This run uses the IHP SG13G2 PDK with a modified .lib file. The gates' delay, capacitance and power values were changed, so the results differ from those of the original IHP SG13G2. The other PDK files (.lef, .gds, wire RC) are unchanged.

File: config.mk
export PLATFORM = ihp-sg13g2
export DESIGN_NAME = sram_ctrl_flat
export DESIGN_NICKNAME = d
export VERILOG_FILES = /design/src/rtl/sram_ctrl_pkg.sv /design/src/rtl/sram_ctrl_if.sv /design/src/rtl/sram_ctrl_rr_arb2.sv /design/src/rtl/sram_ctrl.sv /design/src/flat_wrapper.sv
export SDC_FILE = /design/constraint.sdc
export NUM_CORES = 1
export LEC_CHECK = 0
export ABC_AREA = 1
export BUFFER_PORTS_ARGS = -buffer_cell sg13g2_buf_4
export CAP_MARGIN = 20
export CORE_UTILIZATION = 47
export CTS_CLUSTER_SIZE = 6
export DETAILED_ROUTE_END_ITERATION = 7
export LIB_FILES = /design/modified/sg13g2_stdcell_typ_1p20V_25C.lib
export PLACE_DENSITY = 0.76
export SKIP_LAST_GASP = 1
export SLEW_MARGIN = 10
export SYNTH_ARGS = -nofsm -noshare
export SYNTH_HDL_FRONTEND = slang
export SYNTH_SLANG_ARGS = --single-unit
File: constraint.sdc
create_clock -name clk -period 0.9 [get_ports clk]
set_input_delay 0 -clock clk [delete_from_list [all_inputs] [get_ports clk]]
set_output_delay 0 -clock clk [all_outputs]
set_load 0.01 [all_outputs]
File: src/rtl/sram_ctrl_pkg.sv
// Shared types for the SRAM controller: FSM state encoding and requester indices.
package sram_ctrl_pkg;

  typedef enum logic [3:0] {
    IDLE   = 4'd0,
    WSETUP = 4'd1,
    WPULSE = 4'd2,
    WHOLD  = 4'd3,
    RADDR  = 4'd4,
    RDONE  = 4'd5,
    CSETUP = 4'd6,
    CPULSE = 4'd7,
    CHOLD  = 4'd8
  } state_e;

  localparam logic PORT_CPU = 1'b0;
  localparam logic PORT_LDR = 1'b1;

endpackage

File: src/rtl/sram_ctrl_if.sv
// Bundle of requester, clear-control and SRAM-side signals of the SRAM controller.
interface sram_ctrl_if #(
  parameter int ADDR_SIZE = 8,
  parameter int WORD_SIZE = 4
);

  logic                 p0_req;
  logic                 p0_we;
  logic [ADDR_SIZE-1:0] p0_addr;
  logic [WORD_SIZE-1:0] p0_wdata;
  logic                 p0_gnt;
  logic                 p0_rvalid;

  logic                 p1_req;
  logic                 p1_we;
  logic [ADDR_SIZE-1:0] p1_addr;
  logic [WORD_SIZE-1:0] p1_wdata;
  logic                 p1_gnt;
  logic                 p1_rvalid;

  logic [WORD_SIZE-1:0] rdata;
  logic                 clr_req;
  logic                 clr_done;
  logic                 busy;

  logic [ADDR_SIZE-1:0] sram_a;
  logic [WORD_SIZE-1:0] sram_d;
  logic                 sram_wen;
  logic [WORD_SIZE-1:0] sram_q;

  modport slave (
    input  p0_req, p0_we, p0_addr, p0_wdata,
    input  p1_req, p1_we, p1_addr, p1_wdata,
    input  clr_req, sram_q,
    output p0_gnt, p0_rvalid, p1_gnt, p1_rvalid,
    output rdata, clr_done, busy,
    output sram_a, sram_d, sram_wen
  );

  modport master (
    output p0_req, p0_we, p0_addr, p0_wdata,
    output p1_req, p1_we, p1_addr, p1_wdata,
    output clr_req, sram_q,
    input  p0_gnt, p0_rvalid, p1_gnt, p1_rvalid,
    input  rdata, clr_done, busy,
    input  sram_a, sram_d, sram_wen
  );

endinterface

File: src/rtl/sram_ctrl_rr_arb2.sv
// Two-way round-robin arbiter: on a tie the port that was not granted last wins.
module rr_arb2
  import sram_ctrl_pkg::*;
(
  input  logic [1:0] req_i,
  input  logic       last_i,
  output logic [1:0] gnt_o
);

  // Grant selection from current requests and last winner
  always_comb begin
    gnt_o = 2'b00;
    case (req_i)
      2'b01:   gnt_o = 2'b01;
      2'b10:   gnt_o = 2'b10;
      2'b11:   gnt_o = (last_i == PORT_LDR) ? 2'b01 : 2'b10;
      default: gnt_o = 2'b00;
    endcase
  end

endmodule

File: src/rtl/sram_ctrl.sv
// Two-port SRAM controller with round-robin arbitration, 3-phase writes,
// 2-cycle reads and a full-array clear sweep. All SRAM pins come straight from flops.
module sram_ctrl
  import sram_ctrl_pkg::*;
#(
  parameter int ADDR_SIZE = 8,
  parameter int WORD_SIZE = 4
) (
  input  logic        clk,
  input  logic        rst_n,
  sram_ctrl_if.slave  bus
);

  localparam logic [ADDR_SIZE-1:0] ADDR_LAST = {ADDR_SIZE{1'b1}};
  localparam logic [ADDR_SIZE-1:0] ADDR_ONE  = {{(ADDR_SIZE-1){1'b0}}, 1'b1};

  state_e               state_q, state_d;
  logic                 last_q, last_d;
  logic                 port_q, port_d;
  logic [ADDR_SIZE-1:0] sram_a_q, sram_a_d;
  logic [ADDR_SIZE-1:0] clr_addr_q, clr_addr_d;
  logic [WORD_SIZE-1:0] sram_d_q, sram_d_d;
  logic [WORD_SIZE-1:0] rdata_q, rdata_d;
  logic                 sram_wen_q, sram_wen_d;
  logic [1:0]           rvalid_q, rvalid_d;
  logic                 clr_done_q, clr_done_d;
  logic                 busy_q, busy_d;
  logic [1:0]           req_s, win_s, gnt_s;
  logic                 we_sel_s;

  assign req_s = {bus.p1_req, bus.p0_req};

  rr_arb2 u_arb (
    .req_i  (req_s),
    .last_i (last_q),
    .gnt_o  (win_s)
  );

  // Next-state, capture and pin-value computation
  always_comb begin
    state_d    = state_q;
    last_d     = last_q;
    port_d     = port_q;
    sram_a_d   = sram_a_q;
    sram_d_d   = sram_d_q;
    clr_addr_d = clr_addr_q;
    rdata_d    = rdata_q;
    gnt_s      = 2'b00;
    we_sel_s   = win_s[1] ? bus.p1_we : bus.p0_we;

    case (state_q)
      IDLE: begin
        if (bus.clr_req) begin
          state_d    = CSETUP;
          clr_addr_d = {ADDR_SIZE{1'b0}};
          sram_a_d   = {ADDR_SIZE{1'b0}};
          sram_d_d   = {WORD_SIZE{1'b0}};
        end else if (win_s != 2'b00) begin
          gnt_s    = win_s;
          port_d   = win_s[1] ? PORT_LDR : PORT_CPU;
          last_d   = win_s[1] ? PORT_LDR : PORT_CPU;
          sram_a_d = win_s[1] ? bus.p1_addr : bus.p0_addr;
          sram_d_d = win_s[1] ? bus.p1_wdata : bus.p0_wdata;
          state_d  = we_sel_s ? WSETUP : RADDR;
        end else begin
          state_d = IDLE;
        end
      end
      WSETUP: state_d = WPULSE;
      WPULSE: state_d = WHOLD;
      WHOLD:  state_d = IDLE;
      RADDR: begin
        state_d = RDONE;
        rdata_d = bus.sram_q;
      end
      RDONE:  state_d = IDLE;
      CSETUP: state_d = CPULSE;
      CPULSE: state_d = CHOLD;
      CHOLD: begin
        if (clr_addr_q == ADDR_LAST) begin
          state_d = IDLE;
        end else begin
          state_d    = CSETUP;
          clr_addr_d = clr_addr_q + ADDR_ONE;
          sram_a_d   = clr_addr_q + ADDR_ONE;
        end
      end
      default: state_d = IDLE;
    endcase

    // Registered strobes are decoded from the state being entered so they line up with it
    sram_wen_d = !((state_d == WPULSE) || (state_d == CPULSE));
    rvalid_d   = (state_d == RDONE) ? ((port_d == PORT_LDR) ? 2'b10 : 2'b01) : 2'b00;
    clr_done_d = (state_d == CHOLD) && (clr_addr_d == ADDR_LAST);
    busy_d     = (state_d != IDLE);
  end

  // State, capture and output registers
  always_ff @(posedge clk or negedge rst_n) begin
    if (!rst_n) begin
      state_q    <= IDLE;
      last_q     <= PORT_LDR;
      port_q     <= PORT_CPU;
      sram_a_q   <= {ADDR_SIZE{1'b0}};
      sram_d_q   <= {WORD_SIZE{1'b0}};
      clr_addr_q <= {ADDR_SIZE{1'b0}};
      rdata_q    <= {WORD_SIZE{1'b0}};
      sram_wen_q <= 1'b1;
      rvalid_q   <= 2'b00;
      clr_done_q <= 1'b0;
      busy_q     <= 1'b0;
    end else begin
      state_q    <= state_d;
      last_q     <= last_d;
      port_q     <= port_d;
      sram_a_q   <= sram_a_d;
      sram_d_q   <= sram_d_d;
      clr_addr_q <= clr_addr_d;
      rdata_q    <= rdata_d;
      sram_wen_q <= sram_wen_d;
      rvalid_q   <= rvalid_d;
      clr_done_q <= clr_done_d;
      busy_q     <= busy_d;
    end
  end

  assign bus.p0_gnt    = gnt_s[0];
  assign bus.p1_gnt    = gnt_s[1];
  assign bus.p0_rvalid = rvalid_q[0];
  assign bus.p1_rvalid = rvalid_q[1];
  assign bus.rdata     = rdata_q;
  assign bus.clr_done  = clr_done_q;
  assign bus.busy      = busy_q;
  assign bus.sram_a    = sram_a_q;
  assign bus.sram_d    = sram_d_q;
  assign bus.sram_wen  = sram_wen_q;

endmodule

File: src/flat_wrapper.sv
// flat-port wrapper written by rule: the top's interface ports become plain ports
module sram_ctrl_flat import sram_ctrl_pkg::*;
#(
  parameter int ADDR_SIZE = 8,
  parameter int WORD_SIZE = 4
)
  (clk, rst_n, bus_p0_req, bus_p0_we, bus_p0_addr, bus_p0_wdata, bus_p1_req, bus_p1_we, bus_p1_addr, bus_p1_wdata, bus_clr_req, bus_sram_q, bus_p0_gnt, bus_p0_rvalid, bus_p1_gnt, bus_p1_rvalid, bus_rdata, bus_clr_done, bus_busy, bus_sram_a, bus_sram_d, bus_sram_wen);
  sram_ctrl_if #(.ADDR_SIZE(ADDR_SIZE), .WORD_SIZE(WORD_SIZE)) bus_i ();
  input  logic clk;
  input  logic rst_n;
  input wire logic [$bits(bus_i.p0_req)-1:0] bus_p0_req;
  input wire logic [$bits(bus_i.p0_we)-1:0] bus_p0_we;
  input wire logic [$bits(bus_i.p0_addr)-1:0] bus_p0_addr;
  input wire logic [$bits(bus_i.p0_wdata)-1:0] bus_p0_wdata;
  input wire logic [$bits(bus_i.p1_req)-1:0] bus_p1_req;
  input wire logic [$bits(bus_i.p1_we)-1:0] bus_p1_we;
  input wire logic [$bits(bus_i.p1_addr)-1:0] bus_p1_addr;
  input wire logic [$bits(bus_i.p1_wdata)-1:0] bus_p1_wdata;
  input wire logic [$bits(bus_i.clr_req)-1:0] bus_clr_req;
  input wire logic [$bits(bus_i.sram_q)-1:0] bus_sram_q;
  output wire logic [$bits(bus_i.p0_gnt)-1:0] bus_p0_gnt;
  output wire logic [$bits(bus_i.p0_rvalid)-1:0] bus_p0_rvalid;
  output wire logic [$bits(bus_i.p1_gnt)-1:0] bus_p1_gnt;
  output wire logic [$bits(bus_i.p1_rvalid)-1:0] bus_p1_rvalid;
  output wire logic [$bits(bus_i.rdata)-1:0] bus_rdata;
  output wire logic [$bits(bus_i.clr_done)-1:0] bus_clr_done;
  output wire logic [$bits(bus_i.busy)-1:0] bus_busy;
  output wire logic [$bits(bus_i.sram_a)-1:0] bus_sram_a;
  output wire logic [$bits(bus_i.sram_d)-1:0] bus_sram_d;
  output wire logic [$bits(bus_i.sram_wen)-1:0] bus_sram_wen;
  assign bus_i.p0_req = bus_p0_req;
  assign bus_i.p0_we = bus_p0_we;
  assign bus_i.p0_addr = bus_p0_addr;
  assign bus_i.p0_wdata = bus_p0_wdata;
  assign bus_i.p1_req = bus_p1_req;
  assign bus_i.p1_we = bus_p1_we;
  assign bus_i.p1_addr = bus_p1_addr;
  assign bus_i.p1_wdata = bus_p1_wdata;
  assign bus_i.clr_req = bus_clr_req;
  assign bus_i.sram_q = bus_sram_q;
  assign bus_p0_gnt = bus_i.p0_gnt;
  assign bus_p0_rvalid = bus_i.p0_rvalid;
  assign bus_p1_gnt = bus_i.p1_gnt;
  assign bus_p1_rvalid = bus_i.p1_rvalid;
  assign bus_rdata = bus_i.rdata;
  assign bus_clr_done = bus_i.clr_done;
  assign bus_busy = bus_i.busy;
  assign bus_sram_a = bus_i.sram_a;
  assign bus_sram_d = bus_i.sram_d;
  assign bus_sram_wen = bus_i.sram_wen;
  sram_ctrl #(.ADDR_SIZE(ADDR_SIZE), .WORD_SIZE(WORD_SIZE)) u_core (.clk(clk), .rst_n(rst_n), .bus(bus_i));
endmodule
File: ihp-sg13g2_excerpts/config.mk
# From ihp-sg13g2/config.mk (excerpt)
# A value set with ?= is a default, which the design's own settings replace.
export DONT_USE_CELLS += \
sg13g2_lgcp_1 \
sg13g2_sighold \
sg13g2_slgcp_1 \
sg13g2_dfrbp_2
export IO_PLACER_V ?= Metal2
export IO_PLACER_H ?= Metal3
export CORE_MARGIN ?= 17.5
export PLACE_DENSITY ?= 0.65
export MIN_ROUTING_LAYER    ?= Metal2
export MAX_ROUTING_LAYER    ?= Metal5
File: ihp-sg13g2_excerpts/tech.lef
# From ihp-sg13g2/lef/sg13g2_tech.lef (excerpt)
LAYER Metal2
  TYPE ROUTING ;
  DIRECTION VERTICAL ;
  PITCH 0.48 ;
  WIDTH 0.20 ;
END Metal2
LAYER Metal3
  TYPE ROUTING ;
  DIRECTION HORIZONTAL ;
  PITCH 0.42 ;
  WIDTH 0.20 ;
END Metal3
LAYER Metal4
  TYPE ROUTING ;
  DIRECTION VERTICAL ;
  PITCH 0.48 ;
  WIDTH 0.20 ;
END Metal4
LAYER Metal5
  TYPE ROUTING ;
  DIRECTION HORIZONTAL ;
  PITCH 0.42 ;
  WIDTH 0.20 ;
END Metal5
# From ihp-sg13g2/lef/sg13g2_stdcell.lef (excerpt)
SITE CoreSite
  CLASS CORE ;
  SIZE 0.48 BY 3.78 ;
END CoreSite
File: ihp-sg13g2_excerpts/setRC.tcl
# From ihp-sg13g2/setRC.tcl (excerpt)
# kohm/um and pF/um, for estimates until the routed wires are extracted.
set_layer_rc -layer Metal2 -resistance 2.53519E-03 -capacitance 1.69121E-04
set_layer_rc -layer Metal3 -resistance 1.54329E-03 -capacitance 1.82832E-04
set_layer_rc -layer Metal4 -resistance 6.31424E-04 -capacitance 1.66454E-04
set_layer_rc -layer Metal5 -resistance 6.84051E-04 -capacitance 8.57431E-05
set_wire_rc -signal -resistance 2.07259E-03 -capacitance 1.73072E-04
set_wire_rc -clock -resistance 2.48603E-03 -capacitance 1.44812E-04
File: ihp-sg13g2_excerpts/modified/cells.lib
/* modified .lib: these are not the original PDK's values */
/* Excerpt of the modified library that the flow read. It holds, for a selection of cell families,
   the type with the most total area after synthesis of run 1. It also covers part of the worst
   setup path after layout of run 1. Delay tables are given for some arcs of that path, cut to the
   rows and columns near its slews and loads. Where several tables fit an arc's edges, the slowest
   sets its delay; tables that set no delay on this path are left out. Further tables are examples,
   with their first few index points only. Everything else is left out. */
/* /design/modified/sg13g2_stdcell_typ_1p20V_25C.lib (modified) */
library (sg13g2_stdcell_typ_1p20V_25C) {
  delay_model : table_lookup;
  capacitive_load_unit (1,pf);
  leakage_power_unit : "1pW";
  time_unit : "1ns";
  voltage_unit : "1V";
  nom_voltage : 1.2;
  power_lut_template (POWER_7x7ds1) {
    variable_1 : input_transition_time;
    variable_2 : total_output_net_capacitance;
  }
  lu_table_template (TIMING_DELAY_7x7ds1) {
    variable_1 : input_net_transition;
    variable_2 : total_output_net_capacitance;
  }
  power_lut_template (passive_POWER_7x1ds1) {
    variable_1 : input_transition_time;
  }
  cell (sg13g2_a21oi_1) {
    area : 9.072;
    cell_leakage_power : 162.557;
    pin (Y) {
      direction : "output";
      function : "!((A1*A2)+B1)";
      timing () {
        related_pin : "A1";
        timing_sense : negative_unate;
        timing_type : combinational;
        cell_rise (TIMING_DELAY_7x7ds1) {
          index_1 ("0.0186, 0.0966");
          index_2 ("0.001, 0.0234, 0.039");
          values ( \
            "0.0262697, 0.100074, 0.150492", \
            "0.0406828, 0.118251, 0.168907" \
          );
        }
      }
    }
    pin (A1) {
      direction : "input";
      capacitance : 0.00301392;
    }
    pin (A2) {
      direction : "input";
      capacitance : 0.00304949;
    }
    pin (B1) {
      direction : "input";
      capacitance : 0.00287829;
    }
  }
  cell (sg13g2_buf_2) {
    area : 9.072;
    pin (X) {
      direction : "output";
      function : "A";
      timing () {
        related_pin : "A";
        timing_sense : positive_unate;
        timing_type : combinational;
        cell_rise (TIMING_DELAY_7x7ds1) {
          index_1 ("0.0186, 0.0966");
          index_2 ("0.001, 0.0468, 0.078");
          values ( \
            "0.0431726, 0.0971755, 0.130875", \
            "0.0720015, 0.126837, 0.160499" \
          );
        }
      }
    }
    pin (A) {
      direction : "input";
      capacitance : 0.0031693;
    }
  }
  cell (sg13g2_buf_8) {
    area : 23.5872;
    cell_leakage_power : 526.444;
    pin (X) {
      direction : "output";
      function : "A";
    }
    pin (A) {
      direction : "input";
      capacitance : 0.0103646;
    }
  }
  cell (sg13g2_dfrbpq_1) {
    area : 48.9888;
    cell_leakage_power : 755.564;
    pin (Q) {
      direction : "output";
      function : "IQ";
    }
    pin (CLK) {
      direction : "input";
      capacitance : 0.00296356;
      internal_power () {
        rise_power (passive_POWER_7x1ds1) {
          index_1 ("0.0186, 0.0966, 0.174");
          values ( \
            "0.0195528, 0.0188691, 0.0189158" \
          );
        }
      }
    }
    pin (D) {
      direction : "input";
      capacitance : 0.00151899;
    }
    pin (RESET_B) {
      direction : "input";
      capacitance : 0.00544273;
    }
    ff (IQ,IQN) {
      clear : "RESET_B'";
      clocked_on : "CLK";
      next_state : "D";
    }
  }
  cell (sg13g2_dfrbpq_2) {
    area : 50.8032;
    pin (Q) {
      direction : "output";
      function : "IQ";
      timing () {
        related_pin : "CLK";
        timing_sense : non_unate;
        timing_type : rising_edge;
        cell_rise (TIMING_DELAY_7x7ds1) {
          index_1 ("0.0186, 0.0966");
          index_2 ("0.001, 0.0468, 0.078");
          values ( \
            "0.164129, 0.23446, 0.277148", \
            "0.200927, 0.271249, 0.313905" \
          );
        }
      }
    }
    pin (CLK) {
      direction : "input";
      capacitance : 0.00297359;
    }
    pin (D) {
      direction : "input";
      capacitance : 0.00152291;
    }
    pin (RESET_B) {
      direction : "input";
      capacitance : 0.00548987;
    }
    ff (IQ,IQN) {
      clear : "RESET_B'";
      clocked_on : "CLK";
      next_state : "D";
    }
  }
  cell (sg13g2_inv_1) {
    area : 5.4432;
    cell_leakage_power : 63.6332;
    pin (Y) {
      direction : "output";
      function : "!(A)";
      timing () {
        related_pin : "A";
        timing_sense : negative_unate;
        timing_type : combinational;
        cell_rise (TIMING_DELAY_7x7ds1) {
          index_1 ("0.0186, 0.0966, 0.174");
          index_2 ("0.001, 0.0234");
          values ( \
            "0.0115162, 0.0475423", \
            "0.0223067, 0.0713322", \
            "0.0276972, 0.0901768" \
          );
        }
      }
      internal_power () {
        related_pin : "A";
        rise_power (POWER_7x7ds1) {
          index_1 ("0.0186, 0.0966, 0.174");
          index_2 ("0.001, 0.0234, 0.039");
          values ( \
            "0.00241421, 0.00310452, 0.00309503", \
            "0.00241349, 0.00272025, 0.00284214", \
            "0.00270523, 0.00263169, 0.00270532" \
          );
        }
      }
    }
    pin (A) {
      direction : "input";
      capacitance : 0.0026954;
    }
  }
  cell (sg13g2_mux2_1) {
    area : 18.144;
    cell_leakage_power : 241.412;
    pin (X) {
      direction : "output";
      function : "(!S*A0)+(S*A1)";
      timing () {
        related_pin : "A0";
        timing_sense : positive_unate;
        timing_type : combinational;
        cell_rise (TIMING_DELAY_7x7ds1) {
          index_1 ("0.0186, 0.0966");
          index_2 ("0.001, 0.0234");
          values ( \
            "0.0466575, 0.0883638", \
            "0.0676308, 0.109534" \
          );
        }
      }
      internal_power () {
        related_pin : "S";
        rise_power (POWER_7x7ds1) {
          index_1 ("0.0186, 0.0966, 0.174");
          index_2 ("0.001, 0.0234");
          values ( \
            "0.0102568, 0.0106868", \
            "0.0101535, 0.0105618", \
            "0.0101183, 0.0104465" \
          );
        }
      }
    }
    pin (A0) {
      direction : "input";
      capacitance : 0.00278055;
    }
    pin (A1) {
      direction : "input";
      capacitance : 0.00288461;
    }
    pin (S) {
      direction : "input";
      capacitance : 0.00505031;
    }
  }
  cell (sg13g2_nand2_1) {
    area : 7.2576;
    cell_leakage_power : 71.4961;
    pin (Y) {
      direction : "output";
      function : "!(A*B)";
      timing () {
        related_pin : "A";
        timing_sense : negative_unate;
        timing_type : combinational;
        cell_fall (TIMING_DELAY_7x7ds1) {
          index_1 ("0.0186, 0.0966");
          index_2 ("0.001, 0.0234");
          values ( \
            "0.0253254, 0.104279", \
            "0.0444622, 0.139103" \
          );
        }
      }
    }
    pin (A) {
      direction : "input";
      capacitance : 0.00268391;
    }
    pin (B) {
      direction : "input";
      capacitance : 0.00276965;
    }
  }
  cell (sg13g2_nand2_2) {
    area : 10.8864;
    pin (Y) {
      direction : "output";
      function : "!(A*B)";
      timing () {
        related_pin : "B";
        timing_sense : negative_unate;
        timing_type : combinational;
        cell_fall (TIMING_DELAY_7x7ds1) {
          index_1 ("0.0186, 0.0966");
          index_2 ("0.001, 0.0468");
          values ( \
            "0.0281734, 0.111875", \
            "0.0481786, 0.142929" \
          );
        }
      }
    }
    pin (A) {
      direction : "input";
      capacitance : 0.00520021;
    }
    pin (B) {
      direction : "input";
      capacitance : 0.00531321;
    }
  }
  cell (sg13g2_nor2_1) {
    area : 7.2576;
    cell_leakage_power : 103.654;
    pin (Y) {
      direction : "output";
      function : "!(A+B)";
    }
    pin (A) {
      direction : "input";
      capacitance : 0.00304068;
    }
    pin (B) {
      direction : "input";
      capacitance : 0.00291906;
    }
  }
  cell (sg13g2_nor2_2) {
    area : 10.8864;
    pin (Y) {
      direction : "output";
      function : "!(A+B)";
      timing () {
        related_pin : "B";
        timing_sense : negative_unate;
        timing_type : combinational;
        cell_fall (TIMING_DELAY_7x7ds1) {
          index_1 ("0.0966, 0.174");
          index_2 ("0.001, 0.0234, 0.039");
          values ( \
            "0.0258843, 0.0583234, 0.0733248", \
            "0.0325498, 0.0756189, 0.0948077" \
          );
        }
      }
    }
    pin (A) {
      direction : "input";
      capacitance : 0.00580332;
    }
    pin (B) {
      direction : "input";
      capacitance : 0.00560432;
    }
  }
  cell (sg13g2_nor2b_2) {
    area : 12.7008;
    pin (Y) {
      direction : "output";
      function : "!(A+!B_N)";
      timing () {
        related_pin : "A";
        timing_sense : negative_unate;
        timing_type : combinational;
        cell_rise (TIMING_DELAY_7x7ds1) {
          index_1 ("0.0186, 0.0966");
          index_2 ("0.001, 0.0468");
          values ( \
            "0.0205837, 0.111835", \
            "0.0343746, 0.135503" \
          );
        }
      }
    }
    pin (A) {
      direction : "input";
      capacitance : 0.00567165;
    }
    pin (B_N) {
      direction : "input";
      capacitance : 0.00268047;
    }
  }
  cell (sg13g2_o21ai_1) {
    area : 9.072;
    cell_leakage_power : 119.042;
    pin (Y) {
      direction : "output";
      function : "!((A1+A2)*B1)";
      timing () {
        related_pin : "B1";
        timing_sense : negative_unate;
        timing_type : combinational;
        when : "(!A1 * A2)";
        cell_rise (TIMING_DELAY_7x7ds1) {
          index_1 ("0.0186, 0.0966");
          index_2 ("0.001, 0.0234");
          values ( \
            "0.0207069, 0.0820518", \
            "0.0394937, 0.116332" \
          );
        }
      }
    }
    pin (A1) {
      direction : "input";
      capacitance : 0.00431558;
    }
    pin (A2) {
      direction : "input";
      capacitance : 0.00427597;
    }
    pin (B1) {
      direction : "input";
      capacitance : 0.00410833;
    }
  }
}
Results with the modified .lib:
Yosys cells after proc, flatten, opt, wreduce, memory -nomap -nowiden
Index checks and enable logic that the tools add are counted.
- register bits after elaboration: 35
- bits of input ports: 35
- output and inout bits: 23
- word-level logic and storage cells: 69
- add/sub/neg operators: 1
- eq/ne operators: 17
- multiplexer cells: 28
- bitwise operators: 1
- reductions and logical operators: 11
- operators by type and width (kind ; count):
    two-way mux 8 bit ; 6
    case mux 8 bit (2 select lines) ; 2
    case mux 4 bit (7 select lines) ; 1
    equality test 4 x 3 -> 1 bit (second input constant) ; 5
    two-way mux 4 bit ; 5
    equality test 8 bit (second input constant) ; 2
    two-way mux 2 bit ; 6
    adder 8 x 1 -> 8 bit (second input constant) ; 1
    equality test 4 x 2 -> 1 bit (second input constant) ; 2
    equality test 4 bit (second input constant) ; 2
    two-way mux 3 bit ; 2
    case mux 2 bit (3 select lines) ; 1
    AND reduction 3 bit ; 2
    nonzero test 2 bit ; 3
    two-way mux 1 bit ; 5
    equality test 2 bit (second input constant) ; 2
    equality test 4 x 1 -> 1 bit (second input constant) ; 1
    logical NOT 4 bit ; 1
    nonzero test 4 bit ; 1
    inequality test 3 x 2 -> 1 bit (second input constant) ; 1
    equality test 2 x 1 -> 1 bit (second input constant) ; 1
    inequality test 2 bit (second input constant) ; 1
    AND reduction 2 bit ; 1
    logical AND 1 bit ; 1
    3 further kinds ; 3

Logic depth before layout (Yosys ltp)
Gate-level depths: netlist of run 1.
- depth in word-level cells: 10
- gate-level depth with buffers: 10
- depth with buffers taken out: 10

Cells and area by module
From an unflattened synthesis of run 1, not the netlist that was laid out.
- cells, all modules: 235
- area total of the unflattened synthesis: 3418.1 µm²
- by module, submodules not included (module ; instances ; cells an instance ; area each (µm²) ; sequential area each (µm²)):
    sram_ctrl ; 1 ; 230 ; 3370.9 ; 1714.6
    rr_arb2 ; 1 ; 5 ; 47.2 ; 0.0

Worst setup path after synthesis of run 1
No wires, ideal clock.
- kind: register -> register
- start point: reg u_core.clr_addr_q[0]
- end point: reg u_core.sram_a_q[5] (netlist: u_core.bus.sram_a[5])
- setup time: 0.121 ns
- arrival: 0.816 ns
- data required time: 0.779 ns
- slack: -0.037 ns
- cell stages (with the launch flop): 10
- buffers on the path: 1
- period minus slack after synthesis: 0.937 ns
- cell sequence: dfrbpq_1 > nand2_2 > nor3_2 > nand3_1 > nor3_2 > nor2_2 > nor2b_2 > buf_8 > nand2_2 > o21ai_1
- cells in the longest elaborated chain, start to end: 3
- elaborated cells between the ends (all ways): 6
- those cells by class: add/sub: 1; eq/ne: 2; mux: 2; reduce/logical: 1
- ends and longest elaborated chain (what ; line ; source):
    start, declared ; sram_ctrl.sv:21 ; logic [ADDR_SIZE-1:0] clr_addr_q, clr_addr_d;
    start signal, assigned ; sram_ctrl.sv:106 ; clr_addr_q <= {ADDR_SIZE{1'b0}};
    start signal, assigned ; sram_ctrl.sv:118 ; clr_addr_q <= clr_addr_d;
    adder 8 x 1 -> 8 bit / equality test 8 bit (equally long branches) ; sram_ctrl.sv:85, sram_ctrl.sv:80 ;
    two-way mux 8 bit / inequality test 2 bit (equally long branches) ; - ;
    case mux 8 bit (2 select lines) / AND reduction 3 bit (equally long branches) ; - ;
    end signal, assigned ; sram_ctrl.sv:104 ; sram_a_q <= {ADDR_SIZE{1'b0}};
    end signal, assigned ; sram_ctrl.sv:116 ; sram_a_q <= sram_a_d;
    end, declared ; sram_ctrl.sv:20 ; logic [ADDR_SIZE-1:0] sram_a_q, sram_a_d;
Several ways; a longest one is shown, not always the timed one. The select of a mux whose other input is x is not followed.
A chain may end at the register's enable or synchronous reset.

Final worst setup path of run 1
- start point: reg u_core.clr_addr_q[0]
- end point: reg u_core.sram_a_q[3] (netlist: u_core.bus.sram_a[3])
Same word-level chain as after synthesis.

The excerpt's cells in the synthesized netlist of run 1
- cells by type (library cell ; count ; area (µm²)):
    dfrbpq_1 ; 35 ; 1714.6
    inv_1 ; 52 ; 283.0
    mux2_1 ; 15 ; 272.2
    a21oi_1 ; 24 ; 217.7
    nor2_1 ; 30 ; 217.7
    nand2_1 ; 15 ; 108.9
    o21ai_1 ; 8 ; 72.6
    nand2_2 ; 3 ; 32.7
    buf_8 ; 1 ; 23.6
    nor2b_2 ; 1 ; 12.7
    nor2_2 ; 1 ; 10.9
    other types (10) ; 36 ; 373.4
    all cells ; 221 ; 3339.9

Worst setup path after layout of run 1, arc by arc
Extracted parasitics: loads include the wires, and delays are computed at the effective capacitance, not at the whole load.
- kind: register -> register
- clock arrival at the launching flip-flop: 0.1655 ns
- arc by arc (library cell ; pins ; transitions ; wire delay to the input (ns) ; slew at the input (ns) ; fanout ; output load (pF) ; cell delay (ns) ; output arrival (ns)):
    dfrbpq_2 ; CLK to Q ; rise to rise ; 0.0000 ; 0.0291 ; 3 ; 0.0197 ; 0.1977 ; 0.3632
    nand2_2 ; B to Y ; rise to fall ; 0.0001 ; 0.0512 ; 2 ; 0.0100 ; 0.0538 ; 0.4171
    nor3_2 ; C to Y ; fall to rise ; 0.0001 ; 0.0371 ; 2 ; 0.0068 ; 0.0524 ; 0.4696
    nand3_1 ; A to Y ; rise to fall ; 0.0001 ; 0.0531 ; 2 ; 0.0098 ; 0.0930 ; 0.5627
    nor3_2 ; B to Y ; fall to rise ; 0.0000 ; 0.0892 ; 3 ; 0.0193 ; 0.1140 ; 0.6767
    nor2_2 ; B to Y ; rise to fall ; 0.0002 ; 0.1030 ; 2 ; 0.0092 ; 0.0386 ; 0.7156
    nor2b_2 ; A to Y ; fall to rise ; 0.0000 ; 0.0244 ; 3 ; 0.0135 ; 0.0467 ; 0.7623
    buf_2 ; A to X ; rise to rise ; 0.0002 ; 0.0482 ; 8 ; 0.0402 ; 0.1002 ; 0.8627
    nand2_1 ; A to Y ; rise to fall ; 0.0005 ; 0.0699 ; 1 ; 0.0045 ; 0.0520 ; 0.9152
    o21ai_1 ; B1 to Y ; fall to rise ; 0.0000 ; 0.0384 ; 1 ; 0.0021 ; 0.0287 ; 0.9439
- arrival: 0.9439 ns
- data required time: 0.9492 ns
- slack: 0.0052 ns

Results with the modified .lib:
==> impl_metrics.ini, run 1 <==
[clocking]
cts.reportedPaths.clkPinSlew_ns = 0.03
htree_num_levels = 3
clock-sinks = 35
worstSkewPairLatency_ns = 0.17
cts_root_buf = buf_4
cts_inserted_buffers = 9
tritoncts = done
clk_path_buf_depth = 2

[yosys]
ys_seq_area_share_pct = 51.3
post_synth.cell_area_avg_um2 = 15.1
synth_area_leaders = dfrbpq_1, inv_1, mux2_1
synthMostInstantiatedCell = inv_1
synthTopCellsByCount = inv_1, dfrbpq_1, nor2_1
synth_top_flop_cell = dfrbpq_1
syn_area_mm2 = 0.00334
ys_ff_latch = 35
postSynthCellCount = 221
mappedNetlistNets = 256
yosys.cell_types.count = 21
synth_top_cell_area_share_pct = 51.3
synth.largest_area_cell = dfrbpq_1
ys_warn_count = 1

[drt]
dr_total_vias = 1645
routed_wl_mm = 6.88
first_pass_iters = 4
final_antenna_net_count = 0
drt_first_iter_violations = 107
drc = 0
routed_wire_length_per_instance_um = 21.6
detail_route.vias_per_cell = 5.16

[placement]
place_worst_setup_slack_ns = -0.0121
dp.final_hpwl_mm = 5.39
dpl_cell_area_mm2 = 0.00427
placedCellCount = 293
placement.io_buffers = 57
place.gp.congestion = 0.535

[critical_path]
critical_path_arrival_ns = 0.94
timing.critical_path.slowest_cell_delay_ns = 0.20
critical_path_class = reg2reg
slowest_stage = dfrbpq_2
crit_path_cell_trace = nand2_2 > nor3_2 > nand3_1 > nor3_2 > nor2_2 > nor2b_2 > buf_2 > nand2_1 > o21ai_1
timing.critical_path.required_ns = 0.95
cp-end-kind = flip-flop
critPathLaunchType = flip-flop
worst_path_fanout_max = 8
worst_path_most_repeated_cell = nor3_2

[die]
core_region_area_mm2 = 0.00667
die-area_mm2 = 0.0142
ios = 58
die-width_um = 119
placement_rows = 21
chip_height_um = 119
tap-cell-count = 0
initial_utilization_pct = 50.1

[timing]
finalWorstSetupSlack_ns = 0.00525
worstMarginPinSlew_ns = 0.188
setup-violations-final = 0
grt_setup_unrepaired = true
finalMaxSlewViolations = 0
finalClockSkew_ns = 0.00418
timing.hold.ws_ns = 0.0124
timing.final.hold_violations = 0
max_freq_ghz = 1.12
post_layout_min_period_ns = 0.895
period_share_pct = 99.4
max-slew-margin-rel_pct = 92.5
drv_fanout = 0

[power_and_ir_drop]
power.total_uw = 8350
reported_leakage_power_uw = 0.168
worst_ir_drop_vdd_uv = 13900
power_density_mw_per_mm2 = 1790

[grt]
antenna_found_initial = 0
grt_max_degree = 9
globalRouteTotalUtil_pct = 6.96
grt_first_pass_wirelength_mm = 10.8
globalRouteOverflowTotal = 0
first_global_vias = 1779

[hold_path]
min_path_type = in2reg

[finish]
antenna-diode-count = 0
final-instance-count-excl-fill = 319
post-route-cell-area_mm2 = 0.00466
syn2layout_area_growth_pct = 39.6
nNetsFinal = 349
share_of_layout_cells_above_drive_strength_1_pct = 30.4

[run]
max_capacitance_violation_count = 0

[run_status]
status = finished, final reports clean
==> worst paths after layout <==
check	endpoint	slack, ns	start	cells past startpoint
worst max-delay path	u_core.bus.sram_a[3]	0.005	u_core.clr_addr_q[0]	9
worst min-delay path	u_core.bus.sram_d[2]	0.01	bus_p0_wdata[2]	4
worst max register to register	u_core.bus.sram_a[3]	0.005	u_core.clr_addr_q[0]	9
worst min register to register	u_core.last_q	0.25	u_core.last_q	2
max in group asynchronous	u_core.state_q[3]	0.64	rst_n	2
min in group asynchronous	u_core.bus.sram_a[6]	0.02	rst_n	1
==> critical path, delay by kind of cell (launching register included) <==
| kind | cells | cell delay [ns] |
|---|---|---|
| buf+inv | 1 | 0.10 |
| compound gates | 1 | 0.03 |
| flops | 1 | 0.20 |
| simple gates | 7 | 0.44 |
==> power breakdown <==
| part | total [µW] | internal [µW] | switching (µW) |
|---|---|---|---|
| Sequential | 5160 | 4980 | 183 |
| Clock | 1050 | 672 | 376 |
| Combinational | 2140 | 1290 | 854 |
==> per-stage QoR <==
stage                     TNS [ns]  utilization (%)
after global placement    -0.00235             64.0
final                            0             69.9
after detailed placement   -0.0121             64.0
after floorplan            -0.0500                -
after global routing        -0.582             69.9
after CTS                        0             68.2
==> sequential cells by signal (all words and copies together) (netlist names) <==
signal	flops
u_core.bus.sram_a	8
u_core.clr_addr_q	8
u_core.bus.rdata	4
u_core.bus.sram_d	4
u_core.state_q	4
u_core.rvalid_q	2
u_core.bus.busy	1
u_core.bus.clr_done	1
u_core.bus.sram_wen	1
u_core.last_q	1
u_core.port_q	1
==> timing repair <==
| item | 4_1_cts | 5_1_grt |
|---|---|---|
| resized for setup | 0 | 15 |
| setup endpoints to repair | 1 | 16 |
| hold endpoints to repair | 5 | 2 |
| hold buffers | 5 | 3 |
| gates cloned | 0 | 0 |
| pin swaps | 0 | 2 |
| setup buffers | 1 | 1 |
==> cell usage in the layout, fill, tap and decap left out <==
master / instances
inv_2: 1
a21oi_1: 23
a221oi_1: 1
nor3_1: 8
a21oi_2: 1
nand4_1: 1
nor2b_2: 2
nor2_2: 2
nand3_1: 3
inv_1: 53
nor2_1: 29
dlygate4sd3_1: 8
nor3_2: 5
buf_4: 69
o21ai_1: 8
buf_2: 8
nor2b_1: 3
nand2_1: 13
a22oi_1: 11
buf_1: 14
nor4_1: 1
dfrbpq_1: 31
nand2_2: 5
dfrbpq_2: 4
mux2_1: 15
==> logic make-up (layout without fill, tap and decap cells) <==
logic type	count (synthesis)	in the layout	share of synthesized area, %
and+or+nand+nor	72	72	18.0
DFF	35	35	51.3
AOI/OAI and AO/OA	44	44	12.7
muxes	15	15	8.15
buffers and inverters	55	153	9.83
==> area by class of cell <==
| type | instances | area [µm²] |
|---|---|---|
| Inverter | 52 | 285 |
| Sequential cell | 35 | 1720 |
| Fill cell | 335 | 2000 |
| Clock buffer | 14 | 176 |
| Multi-Input combinational cell | 131 | 1340 |
| Timing Repair Buffer | 85 | 1130 |
| Clock inverter | 2 | 10.9 |
==> metal layers <==
metal	track usage [%]	wire length [µm]
Metal2	18.3	3880
Metal4	0	116
Metal5	0	0
Metal3	10.5	2890
No activity file was read; power rests on OpenSTA's default activity.
==> inputs of run 2 (changes only) <==
Settings changed: CORE_UTILIZATION 47 to 53, PLACE_DENSITY 0.76 to 0.81.
Clock period 0.9 ns to 1 ns, I/O delays scaled along.
Results with the modified .lib:
==> impl_metrics.ini, run 2 (synthesis results as in run 1) <==
[timing]
setup-violations-final = 0
drv_fanout = 0
grt_setup_unrepaired = true
worstMarginPinSlew_ns = 0.208
finalMaxSlewViolations = 0
post_layout_min_period_ns = 0.966
max_freq_ghz = 1.04
max-slew-margin-rel_pct = 91.7
period_share_pct = 96.6
timing.final.hold_violations = 0
finalClockSkew_ns = 0.00362

[critical_path]
cp-end-kind = flip-flop
reg2regPathDepth = 9
rr_startpoint = u_core.clr_addr_q[0]
worst_path_fanout_max = 8
timing.critical_path.slowest_cell_delay_ns = 0.20
critical_path_arrival_ns = 1.02
critPathLaunchType = flip-flop
timing.rr.end = u_core.bus.sram_a[1]
worst_path_most_repeated_cell = nor3_2
slowest_stage = dfrbpq_2
timing.critical_path.required_ns = 1.06
critical_path_class = reg2reg
register_to_register_setup_slack_ns = 0.03
crit_path_cell_trace = nand2_2 > nor3_2 > nand3_1 > nor3_2 > nor2_2 > nor2b_2 > buf_8 > buf_2 > o21ai_1

[finish]
share_of_layout_cells_above_drive_strength_1_pct = 30.4
layout_commonest_cell = buf_4
syn2layout_area_growth_pct = 39.8
final-instance-count-excl-fill = 322
antenna-diode-count = 0
layout_common_cells = buf_4, inv_1, dfrbpq_1
nNetsFinal = 354
post-route-cell-area_mm2 = 0.00467

[hold_path]
hold_path_startpoint = bus_p1_wdata[1]
min_path_type = in2reg
timing.hold.worst_path_depth = 4
whs_endpoint = u_core.bus.sram_d[1]

[run]
max_capacitance_violation_count = 0

[die]
die-width_um = 114
placement_rows = 20
die-area_mm2 = 0.0131
ios = 58
tap-cell-count = 0
core_region_area_mm2 = 0.00595
initial_utilization_pct = 56.1
chip_height_um = 114

[clocking]
cts_root_buf = buf_4
cts_inserted_buffers = 9
clock-sinks = 35
htree_num_levels = 3
worstSkewPairLatency_ns = 0.17
cts.reportedPaths.clkPinSlew_ns = 0.03
tritoncts = done
clk_path_buf_depth = 2

[drt]
routed_wire_length_per_instance_um = 21.5
dr_total_vias = 1722
final_antenna_net_count = 0
dr_wl_metal4_um = 270
routed_wl_mm = 6.91
drc = 0
detail_route.vias_per_cell = 5.35
drt_first_iter_violations = 141
wl_metal3_mm = 2.94
first_pass_iters = 4
drt-metal2-wl_mm = 3.70

[grt]
globalRouteTotalUtil_pct = 7.80
first_global_vias = 1742
grt_max_degree = 9
grt_first_pass_wirelength_mm = 10.9
antenna_found_initial = 0
globalRouteOverflowTotal = 0

[placement]
placement.io_buffers = 57
dpl_cell_area_mm2 = 0.00425
dp.final_hpwl_mm = 5.51
placedCellCount = 289
place.gp.congestion = 0.527

[power_and_ir_drop]
power_density_mw_per_mm2 = 1630
reported_leakage_power_uw = 0.123
worst_ir_drop_vdd_uv = 11600
power.total_uw = 7610

[run_status]
status = finished, final reports clean
## run 2: changes by cell type in the layout (fill, tap and decap cells not counted), sizes merged
cell | previous run | this run
buf | 91 | 98
dlygate4sd3 | 8 | 6
inv | 54 | 52
## run 2: final cells by class
class                      instances  area, µm²
fill                             254       1280
sequential                        35       1720
inverter                          52        283
clock buffer                      14        176
multi-input combinational        131       1340
timing repair buffer              90       1150
## run 2: layer usage
metal   part of all wire (%)  GRT usage, %  vias up
Metal5                     0             0        -
Metal4                   3.9             0        0
Metal3                    43          11.7       47
Metal2                    53          20.5      736
Metal1                     -             -      939
## run 2: worst max-delay path by stage
stage                          from                   end  slack, ns
2_1_floorplan  u_core.clr_addr_q[0]  u_core.bus.sram_a[5]       0.06
5_1_grt        u_core.clr_addr_q[0]  u_core.bus.sram_a[2]      -0.04
3_5_place_dp   u_core.clr_addr_q[0]  u_core.bus.sram_a[1]       0.04
3_3_place_gp   u_core.clr_addr_q[0]  u_core.bus.sram_a[0]       0.09
6_report       u_core.clr_addr_q[0]  u_core.bus.sram_a[1]       0.03
4_1_cts        u_core.clr_addr_q[0]  u_core.bus.sram_a[2]       0.03
## run 2: timing repair
action                                 in CTS  in global routing
setup endpoints to repair                   0                 11
setup buffers                               0                 14
endpoints found under the hold margin       9                  0
hold buffers                                6                  0
resized for setup                           0                 15
## run 2: through the flow
stage / hold slack [ns] / setup WS (ns) / util, % / TNS (ns)
global placement: 0.138 / 0.0879 / 71.4 / 0
detailed placement: 0.138 / 0.0376 / 71.4 / 0
floorplan: 0.0303 / 0.0633 / - / 0
global route: 0.00216 / -0.0447 / 78.4 / -0.270
CTS: 0.00406 / 0.0328 / 76.0 / 0
finish: 0.0143 / 0.0341 / 78.4 / 0
## run 2: critical path, delay by kind of cell, from the launching register on
family | cells | cell delay, ns
buffers and inverters | 2 | 0.14
DFF | 1 | 0.20
and+or+nand+nor | 6 | 0.48
AOI/OAI and AO/OA | 1 | 0.04
## run 2: where the power goes
part | switching (µW) | total (µW) | internal (µW)
sequential | 181 | 4660 | 4480
clock | 356 | 953 | 596
combinational | 784 | 2000 | 1210
total | 1320 | 7610 | 6280
==> inputs of run 3 (changes only) <==
Settings changed: ABC_AREA 1 to 0, CORE_UTILIZATION 53 to 50, PLACE_DENSITY 0.81 to 0.76, SKIP_LAST_GASP 1 to not set.
Results with the modified .lib:
==> impl_metrics.ini, run 3 <==
[run_status]
status = finished, final reports clean

[die]
die-width_um = 118
die-area_mm2 = 0.0139
initial_utilization_pct = 52.5
ios = 58
tap-cell-count = 0
chip_height_um = 118
placement_rows = 21
core_region_area_mm2 = 0.00652

[timing]
worstMarginPinSlew_ns = 0.189
timing.final.hold_violations = 0
grt_setup_unrepaired = false
period_share_pct = 91.1
tns_ns = 0
drv_fanout = 0
finalClockSkew_ns = 0.00484
setup-violations-final = 0
finalMaxSlewViolations = 0
max_freq_ghz = 1.10
post_layout_min_period_ns = 0.911
max-slew-margin-rel_pct = 92.4

[placement]
dp.final_hpwl_mm = 5.76
place.gp.congestion = 0.482
placement.io_buffers = 57

[yosys]
post_synth.cell_area_avg_um2 = 17.1
synthMostInstantiatedCell = dfrbpq_1
ys_warn_count = 1
ys_ff_latch = 35
synth_top_cell_area_share_pct = 50.1
ys_seq_area_share_pct = 50.1
synth_area_leaders = dfrbpq_1, mux2_1, a22oi_1
syn_area_mm2 = 0.00342
synth_top_flop_cell = dfrbpq_1
yosys.cell_types.count = 32
postSynthCellCount = 200
synth.largest_area_cell = dfrbpq_1
synthTopCellsByCount = dfrbpq_1, a22oi_1, mux2_1
mappedNetlistNets = 235

[drt]
final_antenna_net_count = 0
detail_route.vias_per_cell = 5.77
dr_total_vias = 1737
routed_wire_length_per_instance_um = 24.3
routed_wl_mm = 7.30
drt_first_iter_violations = 132
drc = 0
first_pass_iters = 4

[critical_path]
worst_path_fanout_max = 5
reg2regPathDepth = 6
timing.rr.end = u_core.bus.sram_a[4]
timing.critical_path.required_ns = 1.00
critical_path_class = reg2out
slowest_stage = or4_1
critPathLaunchType = flip-flop
critical_path_arrival_ns = 0.91
register_to_register_setup_slack_ns = 0.09
crit_path_cell_trace = or4_1 > nor4_1 > buf_4
cp-end-kind = output port
crit_path_start = u_core.state_q[3]
rr_startpoint = u_core.state_q[1]
timing.critical_path.slowest_cell_delay_ns = 0.27

[power_and_ir_drop]
netSwitchingFraction_pct = 17.5
net-switching-power_uw = 1390
worst_ir_drop_vdd_uv = 10400
combinationalPowerShare_pct = 27.3
pwr-share-clk_pct = 12.0
seqPwrFrac_pct = 60.7
reported_leakage_power_uw = 0.156
power_density_mw_per_mm2 = 1690
cell_internal_pwr_uw = 6540

[clocking]
cts_inserted_buffers = 9
htree_num_levels = 3
cts_root_buf = buf_4
clock-sinks = 35
cts.reportedPaths.clkPinSlew_ns = 0.03
clk_path_buf_depth = 2
tritoncts = done
worstSkewPairLatency_ns = 0.17

[run]
max_capacitance_violation_count = 0

[finish]
antenna-diode-count = 0
finalCoreUtilization_pct = 71.8
register_area_mm2 = 0.00171
nNetsFinal = 333
final.fill_count = 319
share_of_layout_cells_above_drive_strength_1_pct = 26.6
layout_common_cells = buf_4, dfrbpq_1, buf_1
multi_input_comb_area_mm2 = 0.00155
syn2layout_area_growth_pct = 36.8
layout_commonest_cell = buf_4

[hold_path]
timing.hold.worst_path_depth = 4
hold_path_startpoint = bus_p0_wdata[3]
whs_endpoint = u_core.bus.sram_d[3]
min_path_type = in2reg

[grt]
globalRoutemetal4Util_pct = 0
grt_util_metal3_pct = 10.5
grt_first_pass_wirelength_mm = 11.4
first_global_vias = 1777
antenna_found_initial = 0
globalRoutemetal2Util_pct = 21.0
grt_max_degree = 9
global_route.peak_usage_layer = Metal2
globalRouteOverflowTotal = 0
globalRouteTotalUtil_pct = 7.51
## run 3: cell count changes after synthesis, sizes merged, moves of 3 or more
cell    before  now
nand2b       0    7
a21oi       24    8
nand3        3   10
and2         0    4
nor3        13    4
inv         52   13
o21ai        8   14
nor2        31   13
xor2         0    3
xnor2        0    3
buf          3    9
a22oi       11   17
## run 3: how the worst max path moves through the flow
stage                                      end  slack, ns  cells past startpoint
after detailed placement  u_core.clr_addr_q[3]       0.11                      7
after global placement    u_core.bus.sram_a[6]       0.13                      7
final                               bus_p0_gnt       0.09                      3
after floorplan           u_core.bus.sram_a[4]       0.15                      7
after CTS                           bus_p0_gnt       0.08                      3
after global routing      u_core.bus.sram_a[4]      0.006                      6
## run 3: area by class of cell
type / instances / area share, %
Inverter: 13 / 1.55
Timing Repair Buffer: 96 / 25.0
Sequential cell: 35 / 36.6
Multi-Input combinational cell: 143 / 33.1
Clock buffer: 14 / 3.76
## run 3: routing by layer
layer / vias up / wire length [µm]
Metal4: 0 / 196
Metal2: 760 / 4340
Metal3: 40 / 2770
Metal5: - / 0
Metal1: 937 / -
## run 3: worst max-delay path: cells and delay by family, from the launching register on
family | cells | cell delay (ns)
simple gates | 2 | 0.43
flops | 1 | 0.20
buf+inv | 1 | 0.11
## run 3: power by group through the flow
stage	Combinational, µW	Sequential [µW]	Clock, µW
6_report	2170	4810	952
5_1_grt	2340	4850	1040
3_3_place_gp	2140	4830	0
4_1_cts	2180	4810	976
2_1_floorplan	1120	4900	0
3_5_place_dp	2150	4840	0
## run 3: logic make-up (layout without fill, tap and decap cells)
logic type | Yosys count | count (layout) | share of synthesized area [%]
AND/OR/NAND/NOR | 77 | 77 | 20.8
AO/OA/AOI/OAI | 43 | 43 | 12.8
flip-flops | 35 | 35 | 50.1
buffers and inverters | 22 | 123 | 4.67
multiplexers | 17 | 17 | 9.02
XOR/XNOR | 6 | 6 | 2.55
## run 3: stage by stage
| stage | std cells | hold slack [ns] | area [µm²] | power [µW] | worst slack, ns |
|---|---|---|---|---|---|
| floorplan | 200 | 0.0477 | 3420 | 6020 | 0.148 |
| global placement | 281 | 0.138 | 4410 | 6960 | 0.130 |
| detailed placement | 281 | 0.138 | 4410 | 6990 | 0.107 |
| CTS | 300 | 0.000323 | 4660 | 7960 | 0.0818 |
| global route | 301 | 0.000990 | 4680 | 8230 | 0.00582 |
| finish | 301 | 0.0120 | 4680 | 7920 | 0.0888 |
## run 3: timing repair
item / 4_1_cts / 5_1_grt
setup buffers: 0 / 0
hold buffers: 5 / 1
resized for setup: 0 / 1
hold endpoints to repair: 5 / 3
setup endpoints to repair: 0 / 1
